**src/rtl/mem_line_ctrl.sv**
```systemverilog
// mem_line_ctrl: moves one cache line between a line-wide requester and a word-wide bank.
// Optional feature: define MEM_LINE_CTRL_RANGE_CHECK_EN to reject lines that fall past MEM_DEPTH.
module mem_line_ctrl #(
    parameter int WORDS_PER_LINE = 4,
    parameter int ACCESS_LAT     = 2,
    parameter int MEM_DEPTH      = 256
) (
    input  logic                          clk,
    input  logic                          rst,
    input  logic                          req_valid,
    output logic                          req_ready,
    input  logic                          req_we,
    input  logic [27:0]                   req_addr,
    input  logic [32*WORDS_PER_LINE-1:0]  req_wline,
    output logic                          resp_valid,
    input  logic                          resp_ready,
    output logic [32*WORDS_PER_LINE-1:0]  resp_rline,
    output logic                          resp_err,
    output logic [27:0]                   mem_addr,
    output logic                          mem_write_en,
    output logic [31:0]                   mem_wdata,
    input  logic [31:0]                   mem_rdata
);
    localparam int LW     = 32 * WORDS_PER_LINE;
    localparam int BEAT_W = (WORDS_PER_LINE > 1) ? $clog2(WORDS_PER_LINE) : 1;
    localparam int WAIT_W = (ACCESS_LAT > 0) ? $clog2(ACCESS_LAT + 1) : 1;
    localparam logic [27:0]       ALIGN_MASK = ~28'(WORDS_PER_LINE - 1);
    localparam logic [BEAT_W-1:0] LAST_BEAT  = BEAT_W'(WORDS_PER_LINE - 1);
    localparam logic [WAIT_W-1:0] LAST_WAIT  = WAIT_W'(ACCESS_LAT);

    if (MEM_DEPTH < WORDS_PER_LINE) begin : g_depth_check
        $error("mem_line_ctrl: MEM_DEPTH must hold at least one line");
    end

    // Handshakes: a request transfers on a rising edge with req_valid && req_ready,
    // a response on a rising edge with resp_valid && resp_ready; valid never waits on ready.
    typedef enum logic [1:0] {
        IDLE = 2'd0,
        BUSY = 2'd1,
        RESP = 2'd2
    } state_t;

    state_t            state;
    logic [27:0]       base;
    logic              we_q;
    logic [LW-1:0]     wline_q;
    logic [LW-1:0]     rline_q;
    logic [BEAT_W-1:0] beat;
    logic [WAIT_W-1:0] wait_cnt;

    logic [27:0]       aligned_addr;
    logic              beat_done;
    logic              range_err;
    logic [31:0]       wword;

    assign aligned_addr = req_addr & ALIGN_MASK;
    assign beat_done    = (state == BUSY) && (wait_cnt == LAST_WAIT);
    assign wword        = wline_q[32*beat +: 32];

`ifdef MEM_LINE_CTRL_RANGE_CHECK_EN
    logic err_q;
    assign range_err = ({4'd0, aligned_addr} + 32'(WORDS_PER_LINE)) > 32'(MEM_DEPTH);
    assign resp_err  = err_q;
`else
    assign range_err = 1'b0;
    assign resp_err  = 1'b0;
`endif

    assign req_ready    = (state == IDLE);
    assign resp_valid   = (state == RESP);
    assign resp_rline   = rline_q;
    assign mem_addr     = (state == BUSY) ? base + 28'(beat) : 28'd0;
    assign mem_write_en = beat_done && we_q;
    assign mem_wdata    = ((state == BUSY) && we_q) ? wword : 32'd0;

    always_ff @(posedge clk) begin
        if (rst) begin
            state    <= IDLE;
            base     <= '0;
            we_q     <= 1'b0;
            wline_q  <= '0;
            rline_q  <= '0;
            beat     <= '0;
            wait_cnt <= '0;
`ifdef MEM_LINE_CTRL_RANGE_CHECK_EN
            err_q    <= 1'b0;
`endif
        end else begin
            case (state)
                IDLE: begin
                    if (req_valid) begin
                        base     <= aligned_addr;
                        we_q     <= req_we;
                        wline_q  <= req_wline;
                        beat     <= '0;
                        wait_cnt <= '0;
`ifdef MEM_LINE_CTRL_RANGE_CHECK_EN
                        err_q    <= range_err;
`endif
                        // A rejected line skips the bank entirely and answers with zeros.
                        if (range_err) begin
                            rline_q <= '0;
                            state   <= RESP;
                        end else begin
                            rline_q <= req_we ? req_wline : '0;
                            state   <= BUSY;
                        end
                    end
                end
                BUSY: begin
                    if (wait_cnt == LAST_WAIT) begin
                        wait_cnt <= '0;
                        if (!we_q) begin
                            rline_q[32*beat +: 32] <= mem_rdata;
                        end
                        if (beat == LAST_BEAT) begin
                            state <= RESP;
                        end else begin
                            beat <= beat + 1'b1;
                        end
                    end else begin
                        wait_cnt <= wait_cnt + 1'b1;
                    end
                end
                RESP: begin
                    if (resp_ready) begin
                        state <= IDLE;
                    end
                end
                default: state <= IDLE;
            endcase
        end
    end

endmodule

```
**config.mk**
```make
export PLATFORM = asap7
export DESIGN_NAME = mem_line_ctrl
export DESIGN_NICKNAME = d
export VERILOG_FILES = /design/src/rtl/mem_line_ctrl.sv
export SDC_FILE = /design/constraint.sdc
export NUM_CORES = 1
export LEC_CHECK = 0
export BUFFER_PORTS_ARGS = -buffer_cell BUFx2_ASAP7_75t_R
export CORE_MARGIN = 1
export CORE_UTILIZATION = 50
export CORNER = TC
export DETAILED_ROUTE_END_ITERATION = 7
export HOLD_SLACK_MARGIN = 3.0
export PLACE_DENSITY = 0.75
export SETUP_SLACK_MARGIN = 5.0
export SLEW_MARGIN = 30
export SYNTH_ARGS = -nofsm -noshare
export SYNTH_HDL_FRONTEND = slang
export SYNTH_SLANG_ARGS = --single-unit
```
**constraint.sdc**
```tcl
# times in ps, capacitances in fF
create_clock -name clk -period 328 [get_ports clk]
set_input_delay 49.2 -clock clk [delete_from_list [all_inputs] [get_ports clk]]
set_output_delay 49.2 -clock clk [all_outputs]
set_load 2 [all_outputs]
```
### Yosys cells after proc, flatten, opt, wreduce, memory -nomap -nowiden

Cells that the tools add are included.

* register bits: 289
* bits of input ports: 193
* word-level logic and storage cells: 53

* $add $sub $neg: 4
* eq/ne operators: 10
* shift operators: 3
* multiplexer cells: 19
* reductions and logical operators: 10

Operators by type and width (number)
* 128-bit two-way mux: 4
* 128-bit case mux with 2 select lines: 1
* 128-bit bitwise mux: 1
* 32-bit by 34-bit variable shift with 128-bit output (first input constant): 1
* 128-bit by 8-bit variable part select with 32-bit output: 1
* 32-bit by 34-bit variable part select with 128-bit output: 1
* 7-bit negator with 34-bit output: 1
* 32-bit two-way mux: 1
* 28-bit by 2-bit adder with 28-bit output: 1
* 28-bit two-way mux: 1
* 2-bit two-way mux: 8
* 4-bit AND reduction: 3
* 2-bit case mux with 2 select lines: 2
* 2-bit == test (second input constant): 3
* 2-bit by 1-bit != test with 1-bit output (second input constant): 3
* 2-bit != test (second input constant): 3
* 2-bit case mux with 3 select lines: 1
* 2-bit by 1-bit adder with 2-bit output (second input constant): 2
* 2-bit AND reduction: 2
* 1-bit logical AND: 3
* 2-bit by 1-bit == test with 1-bit output (second input constant): 1
* 2-bit zero test: 1
* 2-bit nonzero test: 1

### Depth between registers and ports, before layout

Gate-level depths: netlist of run 1.

* depth after elaboration: 6
* gate-level depth with buffers: 7

### Worst setup path after synthesis of run 1

OpenSTA, ideal clock, no wires.

* path kind: reg-to-output
* start point: register beat[0]
* end point: output port mem_wdata[10]
* arrival time: 234.4 ps
* data required time: 278.8 ps
* slack: 44.4 ps
* stages on the path, launching flop included: 7
* buffers on the path: 3
* cells stage by stage: DFFHQNx1 > BUFx2 > BUFx2 > BUFx3 > NAND2x1 > OA211x2 > OA21x2

* word-level cells in the longest chain between the ends: 2

Ends and longest elaborated chain
* start, declared: RTL line 48 `logic [BEAT_W-1:0] beat;`
* start signal, assigned: RTL line 119 `beat <= beat + 1'b1;`
* 128-bit by 8-bit variable part select with 32-bit output: RTL line 58 `assign wword = wline_q[32*beat +: 32];`
* 32-bit two-way mux: RTL line 74 `assign mem_wdata = ((state == BUSY) && we_q) ? wword : 32'd0;`
* end, declared: RTL line 21 `output logic [31:0] mem_wdata,`

No other way between the ends.

### Final worst setup path of run 1

* start point: register beat[0]
* end point: output port mem_wdata[30]

Same word-level chain as after synthesis.

==> impl_metrics.env, run 1 <==
export IMPL_vdd_drop_max_v=0.005261
export IMPL_clock_sinks=289
export IMPL_drive_above_1_share=0.5587
export IMPL_grt_usage=0.1585
export IMPL_fin_skew_ps=7.195
export IMPL_crit_fanout=34
export IMPL_via_per_inst=8.033
export IMPL_layout_nets=2691
export IMPL_cp_required_ps=279
export IMPL_hold_path_class="primary input to register"
export IMPL_fin_crit_sh=1.163
export IMPL_cts_max_path_buffers=3
export IMPL_power_density_nw_per_um2=9562
export IMPL_p_leak_nw=280.2
export IMPL_min_period_ps=381.4
export IMPL_synth_top_area_cell="DFFHQNx1"
export IMPL_fin_ws_ps=-53.44
export IMPL_hold_viol_final=0
export IMPL_max_freq_mhz=2622
export IMPL_syn_area_um2=225.6
export IMPL_start_kind="register"
export IMPL_status="complete, but fails checks"
export IMPL_yosysSeqAreaShare=0.3735
export IMPL_whs_ps=9.971
export IMPL_ys_seq_elements=289
export IMPL_critical_path_class="register to output port"
export IMPL_syn_inst=1740
export IMPL_first_iter_violations=649
export IMPL_synth_area_top_cells="DFFHQNx1 37%, OA211x2 15%, AO21x1 7.5%"
export IMPL_cts_clk_slew_worst_paths_ps=16
export IMPL_synth_distinct_cells=29
export IMPL_cts_made_buffers=37
export IMPL_coreArea_um2=445.8
export IMPL_grt_first_pass_wirelength_um=10790
export IMPL_place_ws_ps=12.87
export IMPL_grt_ovfl_total=0
export IMPL_fill_cells=2033
export IMPL_rsz0062_at_grt="true"
export IMPL_power_mw=2.879
export IMPL_maxCapViolations=0
export IMPL_slew_viol_final=0
export IMPL_end_kind="output port"
export IMPL_setup_violations_final=60
export IMPL_row_count=78
export IMPL_cts_tree="done"
export IMPL_post_drt_wl_per_cell_um=2.803
export IMPL_failed_checks="setup timing"
export IMPL_routed_wl_um=7507
export IMPL_port_buffers=381
export IMPL_synth_nets=1933
export IMPL_clock_latency_ps=100
export IMPL_synthDominantCellAreaShare=0.3735
export IMPL_worst_pin_slew_ps=172.7
export IMPL_die_area_um2=540.2
export IMPL_cts_htree_levels=2
export IMPL_drtPass1Iterations=4
export IMPL_gp_congestion=0.6010
export IMPL_critPathArrivalTime_ps=332
export IMPL_relSlewSlack=0.4603
export IMPL_grt_max_degree=80
export IMPL_synth_main_ff_cell="DFFHQNx1"
export IMPL_drc=0
export IMPL_async_flop_share=0
export IMPL_grt_pass1_vias=19490
export IMPL_cts_root_buf="BUFx4"
export IMPL_hpwl_um=4754
export IMPL_ant_nets=0
export IMPL_die_y_um=23.24
export IMPL_antenna_cells=0
export IMPL_syn_avg_cell_area_um2=0.1297
export IMPL_yosysWarningCount=1
export IMPL_vias=21510
export IMPL_die_w_um=23.24
export IMPL_syn_to_final_growth_pct=33.42
export IMPL_start_util=0.5061
export IMPL_io_pin_count=385
power by group:
group / switching [mW] / total (mW) / internal, mW
clock network: 0.390 / 0.846 / 0.456
logic: 0.384 / 0.799 / 0.415
registers: 0.0661 / 1.23 / 1.17
Yosys cell counts (35+ instances only):
master    count
DFFHQNx1    289
OA211x2     286
INVx1       199
AO21x1      194
NAND2x1     160
BUFx2       150
AND2x2       70
AOI21x1      66
AOI221x1     65
AO32x1       64
AOI22x1      64
OA21x2       35
cells in the final DEF (no fill, tap or decap), types with 64 or more instances in the layout:
cell / netlist / final
BUFx2: 150 / 788
OA211x2: 286 / 286
DFFHQNx1: 289 / 286
INVx1: 199 / 195
AO21x1: 194 / 194
NAND2x1: 160 / 153
AND2x2: 70 / 69
AOI21x1: 66 / 66
AOI221x1: 65 / 65
AOI22x1: 64 / 64
AO32x1: 64 / 64
timing repair:
item                       4_1_cts  5_1_grt
setup endpoints to repair       63      160
setup buffers                   15       15
hold endpoints to repair       234        6
hold buffers                   428        6
pin swaps                        5       15
gates resized for setup         84       79
gates cloned                    10        4
kinds of logic after synthesis:
family          count (synthesis)  synth area share
flops                         289            0.3735
compound gates                783            0.4134
simple gates                  272            0.1057
buf+inv                       395            0.1072
other cells                     1         0.0001939
final cells by class:
class | instances | area (µm²) | area share
multi-input cells | 1056 | 119.1 | 0.3956
flip-flops and latches | 289 | 84.33 | 0.2801
repair buffers | 912 | 75.67 | 0.2514
inverters | 201 | 8.923 | 0.02964
clock buffers | 61 | 8.281 | 0.02751
well taps | 156 | 4.549 | 0.01511
clock inverters | 2 | 0.1458 | 0.0004843
tie cells | 1 | 0.04374 | 0.0001453
critical path: stages (launching register included):
cell	delay [ps]
DFFHQNx3	73
BUFx6f	27
BUFx12f	22
OA211x2	45
OA21x2	26
BUFx2	22
metrics by stage:
| step | cells | utilization | setup TNS [ps] | instance area [µm²] |
|---|---|---|---|---|
| after floorplan | 1740 | - | 0 | 225.6 |
| after global placement | 2138 | 0.5612 | 0 | 250.2 |
| after detailed placement | 2138 | 0.5612 | 0 | 250.2 |
| after CTS | 2653 | 0.6619 | -1648 | 295.1 |
| after global routing | 2678 | 0.6753 | -2479 | 301.0 |
| final | 2678 | 0.6753 | -1774 | 301.0 |
routing by layer:
metal  vias up  routed length [µm]  GRT usage
M7           -                   0          0
M6           0                   0          0
M5           4                 329    0.04149
M4         352                1037    0.05134
M3        2032                3932     0.3548
M2       11350                2206     0.3177
M1        7780                   -          -
flip-flops by register name (all words and copies together), names as in the netlist:
signal      count
state           2
we_q            1
wline_q       128
wait_cnt        2
beat            2
base           26
resp_rline    128
final timing paths:
| path | from | to | cells past startpoint | slack [ps] |
|---|---|---|---|---|
| worst min-delay path | mem_rdata[16] | resp_rline[112] | 4 | 10 |
| worst max register to register | state[0] | wline_q[9] | 8 | 14 |
| worst max-delay path | beat[0] | mem_wdata[30] | 5 | -53 |
| worst min register to register | resp_rline[110] | resp_rline[110] | 1 | 65 |
(Power assumes the default switching activity.)
==> run 2, diff against run 1 <==
Settings changed: CELL_PAD_IN_SITES_DETAIL_PLACEMENT set to 0, CELL_PAD_IN_SITES_GLOBAL_PLACEMENT set to 2, CORE_UTILIZATION 50 to 36, PLACE_DENSITY 0.75 to not set, PLACE_DENSITY_LB_ADDON set to 0.1, SKIP_CTS_REPAIR_TIMING set to 1.
==> run 2 against run 1 <==
Net effect: the run still ends with setup timing unresolved; register-to-register slack worse by 7 ps; clock power rose by 8.4%; first-iteration DRC count shrank 25%; combinational power decreased by 5.5%; worst hold slack worse by 3.7 ps; largest power group unchanged.
==> impl_metrics.env, run 2 (synthesis gave the netlist of run 1 again) <==
export IMPL_status="complete, but fails checks"
export IMPL_failed_checks="setup timing"
export IMPL_switching_share=0.2889
export IMPL_start_kind="register"
export IMPL_grt_first_pass_wirelength_um=10310
export IMPL_cts_max_path_buffers=3
export IMPL_gp_congestion=0.5803
export IMPL_post_drt_wl_per_cell_um=3.004
export IMPL_ant_nets=0
export IMPL_syn_to_final_growth_pct=28.72
export IMPL_via_per_inst=7.855
export IMPL_die_y_um=27.03
export IMPL_pwr_share_seq=0.424
export IMPL_hold_viol_final=0
export IMPL_hpwl_um=5373
export IMPL_worst_pin_slew_ps=199.8
export IMPL_cp_slowest_cell="DFFHQNx3"
export IMPL_vdd_drop_max_v=0.005039
export IMPL_fin_crit_sh=1.160
export IMPL_net_switching_power_mw=0.8387
export IMPL_p_leak_nw=270.5
export IMPL_min_period_ps=380.4
export IMPL_maxCapViolations=0
export IMPL_drive_above_1_share=0.5260
export IMPL_clock_sinks=289
export IMPL_r2r_end="resp_rline[75]"
export IMPL_first_iter_violations=486
export IMPL_slew_viol_final=0
export IMPL_mostFrequentLayoutCells="614 x BUFx2, 286 x OA211x2, 286 x DFFHQNx1"
export IMPL_grt_usage=0.1145
export IMPL_worstHoldStart="req_wline[114]"
export IMPL_grt_ovfl_total=0
export IMPL_fin_skew_ps=8.813
export IMPL_hold_path_class="primary input to register"
export IMPL_antenna_cells=0
export IMPL_timing_rr_start="state[0]"
export IMPL_die_w_um=27.03
export IMPL_drtPass1Iterations=5
export IMPL_row_count=92
export IMPL_rsz0062_at_grt="true"
export IMPL_cts_htree_levels=1
export IMPL_fin_ws_ps=-52.40
export IMPL_layout_nets=2505
export IMPL_crit_chain="BUFx10, OA211x2, OA21x2, BUFx2"
export IMPL_cts_tree="done"
export IMPL_vias=19710
export IMPL_power_frac_comb=0.260
export IMPL_setup_violations_final=60
export IMPL_grt_pass1_vias=16730
export IMPL_end_kind="output port"
export IMPL_power_density_nw_per_um2=9995
export IMPL_cp_required_ps=279
export IMPL_max_freq_mhz=2629
export IMPL_relSlewSlack=0.3757
export IMPL_rr_worst_depth=4
export IMPL_cts_root_buf="BUFx8"
export IMPL_intPower_mw=2.064
export IMPL_coreArea_um2=621.1
export IMPL_placed_cell_area_um2=252.3
export IMPL_cts_clk_slew_worst_paths_ps=19
export IMPL_r2r_setup_slack_ps=7
export IMPL_power_mw=2.903
export IMPL_final_area_um2=290.4
export IMPL_die_area_um2=730.8
export IMPL_critical_path_class="register to output port"
export IMPL_routed_wl_um=7538
export IMPL_crit_path_end="mem_wdata[27]"
export IMPL_port_buffers=381
export IMPL_p_clk_frac=0.316
export IMPL_whs_ps=6.269
export IMPL_crit_fanout=40
export IMPL_critPathLaunch="beat[0]"
export IMPL_start_util=0.3633
export IMPL_critPathArrivalTime_ps=331
export IMPL_max_stage_delay_ps=84
export IMPL_final_common_cell="BUFx2"
export IMPL_grt_max_degree=115
export IMPL_cts_made_buffers=19
export IMPL_drc=0
export IMPL_clock_latency_ps=91
export IMPL_io_pin_count=385
## run 2: cell types whose count changed in the layout (fill, tap and decap cells not counted), moves of 8 or more
cell,before,now
BUFx16f,5,19
BUFx6f,55,69
BUFx3,58,42
BUFx4f,13,5
BUFx8,36,4
BUFx2,788,614
## run 2: through the flow
stage | instances | setup slack, ps | util | TNS [ps]
after floorplan | 1740 | 44.43 | - | 0
after global placement | 2174 | 36.62 | 0.4048 | 0
after detailed placement | 2176 | 37.32 | 0.4062 | 0
after CTS | 2210 | -60.77 | 0.4196 | -3068
after global routing | 2509 | -54.32 | 0.4677 | -2678
final | 2509 | -52.40 | 0.4677 | -2122
## run 2: worst max-delay path: cells and delay by family, from the launching register on
kind	cells	cell delay, ps
flip-flops	1	84
AO/OA/AOI/OAI	2	75
buffers and inverters	2	61
## run 2: how the worst min path moves through the flow
stage / endpoint / slack [ps] / depth (start not counted)
after floorplan: resp_rline[99] / 60 / 2
after global placement: resp_rline[121] / 64 / 1
after detailed placement: resp_rline[27] / 64 / 1
after CTS: resp_rline[6] / -19 / 3
after global routing: resp_rline[117] / -0.3 / 4
final: resp_rline[114] / 6 / 4
## run 2: cell type report
type / count / area (µm²)
tie: 1 / 0.04374
inverter: 201 / 8.908
sequential: 289 / 84.33
fill: 3329 / 330.6
clock buffer: 31 / 7.961
clock inverter: 3 / 0.3645
multi-input combinational: 1055 / 119.4
tap: 184 / 5.365
timing repair buffer: 745 / 64.05
## run 2: metal layers
metal	global-route usage	up-vias	wire length, µm
M1	-	7393	-
M2	0.2411	10990	2748
M3	0.2510	1075	3959
M4	0.03442	254	576
M5	0.02618	0	253
M6	0	0	0
M7	0	-	0
## run 2: power groups by stage
stage / registers (mW) / logic, mW / clock network [mW]
global route: 1.23 / 0.791 / 0.955
finish: 1.23 / 0.755 / 0.917
floorplan: 1.25 / 0.491 / 0
CTS: 1.23 / 0.659 / 0.929
global placement: 1.26 / 0.655 / 0
detailed placement: 1.26 / 0.656 / 0
==> run 3, diff against run 2 <==
Settings changed: CELL_PAD_IN_SITES_DETAIL_PLACEMENT 0 to 1, SLEW_MARGIN 30 to 10.
==> run 3 against run 2 <==
Net effect: the run still ends with setup timing unresolved; sequential power hardly changed; sequential share of layout area is 0.38 points higher; worst hold slack better by 1.9 ps; global-route usage is 0.20 points higher; combinational power is 1% lower; final cell count is 2.0% lower; critical path type unchanged; largest power group unchanged.
==> impl_metrics.env, run 3 (synthesis gave the netlist of run 1 again) <==
export IMPL_grt_ovfl_total=0
export IMPL_io_pin_count=385
export IMPL_vdd_drop_max_v=0.005704
export IMPL_grt_usage=0.1165
export IMPL_mostFrequentLayoutCells="566 x BUFx2, 286 x OA211x2, 286 x DFFHQNx1"
export IMPL_crit_fanout=11
export IMPL_cp_required_ps=279
export IMPL_final_common_cell="BUFx2"
export IMPL_cts_made_buffers=19
export IMPL_row_count=92
export IMPL_routed_wl_um=7666
export IMPL_first_iter_violations=489
export IMPL_layout_nets=2457
export IMPL_p_leak_nw=266.3
export IMPL_final_cells=2460
export IMPL_syn_to_final_growth_pct=27.08
export IMPL_start_kind="register"
export IMPL_end_kind="output port"
export IMPL_place_inst=2176
export IMPL_drc=0
export IMPL_setup_violations_final=59
export IMPL_die_area_um2=730.8
export IMPL_critical_path_class="register to output port"
export IMPL_die_y_um=27.03
export IMPL_slew_viol_final=0
export IMPL_grt_first_pass_wirelength_um=10530
export IMPL_grt_pass1_vias=17260
export IMPL_min_period_ps=369.0
export IMPL_fin_skew_ps=7.710
export IMPL_clock_latency_ps=88
export IMPL_place_ws_ps=27.99
export IMPL_critPathArrivalTime_ps=320
export IMPL_hpwl_um=5476
export IMPL_maxCapViolations=0
export IMPL_relSlewSlack=0.3645
export IMPL_drtPass1Iterations=4
export IMPL_fin_util=0.4617
export IMPL_fill_cells=4038
export IMPL_cts_root_buf="BUFx8"
export IMPL_fin_ws_ps=-40.99
export IMPL_cts_max_path_buffers=3
export IMPL_drive_above_1_share=0.5158
export IMPL_die_w_um=27.03
export IMPL_hold_viol_final=0
export IMPL_cts_tree="done"
export IMPL_ant_nets=0
export IMPL_status="complete, but fails checks"
export IMPL_max_freq_mhz=2710
export IMPL_port_buffers=381
export IMPL_cts_clk_slew_worst_paths_ps=18
export IMPL_power_density_nw_per_um2=10100
export IMPL_coreArea_um2=621.1
export IMPL_grt_max_degree=115
export IMPL_via_per_inst=7.969
export IMPL_post_drt_wl_per_cell_um=3.116
export IMPL_vias=19600
export IMPL_gp_congestion=0.5803
export IMPL_power_mw=2.897
export IMPL_hold_path_class="primary input to register"
export IMPL_rsz0062_at_grt="true"
export IMPL_start_util=0.3633
export IMPL_clock_sinks=289
export IMPL_fin_crit_sh=1.125
export IMPL_antenna_cells=0
export IMPL_cts_htree_levels=1
export IMPL_worst_pin_slew_ps=203.4
export IMPL_failed_checks="setup timing"
-- run 3: path summary, 6_finish.rpt --
check | startpoint | end | slack (ps) | cells after the start
max | beat[0] | mem_wdata[21] | -41 | 6
min | req_addr[9] | base[9] | 8 | 3
min reg2reg | resp_rline[3] | resp_rline[3] | 64 | 1
max reg2reg | state[0] | resp_rline[74] | 5 | 4
-- run 3: critical path: stages, from the launching register on --
cell and delay (ps):
DFFHQNx3 86, BUFx6f 31, BUFx16f 26, NAND2x2 10, OA211x2 28, OA21x2 26, BUFx6f 19
-- run 3: stage by stage --
step	area (µm²)	hold WS (ps)	TNS [ps]
after global placement	251.4	64.00	0
after CTS	260.6	-16.01	-2948
after global routing	286.7	1.649	-2293
after detailed placement	252.3	64.20	0
final	286.7	8.121	-1745
after floorplan	225.6	59.92	0
-- run 3: routing by layer --
| metal | track usage | vias to the layer above | wire [µm] |
|---|---|---|---|
| M6 | 0 | 0 | 0 |
| M7 | 0 | - | 0 |
| M4 | 0.03663 | 247 | 566 |
| M2 | 0.2383 | 11000 | 2794 |
| M1 | - | 7296 | - |
| M5 | 0.02848 | 2 | 267 |
| M3 | 0.2586 | 1059 | 4038 |
-- run 3: power breakdown --
part	switching [mW]	internal, mW	leakage (nW)	total [mW]
sequential	0.0670	1.17	65.4	1.23
combinational	0.366	0.380	188	0.747
clock	0.397	0.520	12.8	0.917
total	0.831	2.07	266	2.90
-- run 3: final cells by class --
cell class,count,area (µm²),share of cell area
clock buffer,30,8.034,0.02802
clock inverter,3,0.2770,0.0009661
inverter,201,8.894,0.03102
multi-input combinational,1055,119.6,0.4170
sequential,289,84.33,0.2941
tap,184,5.365,0.01871
tie,1,0.04374,0.0001525
timing repair buffer,697,60.22,0.2100
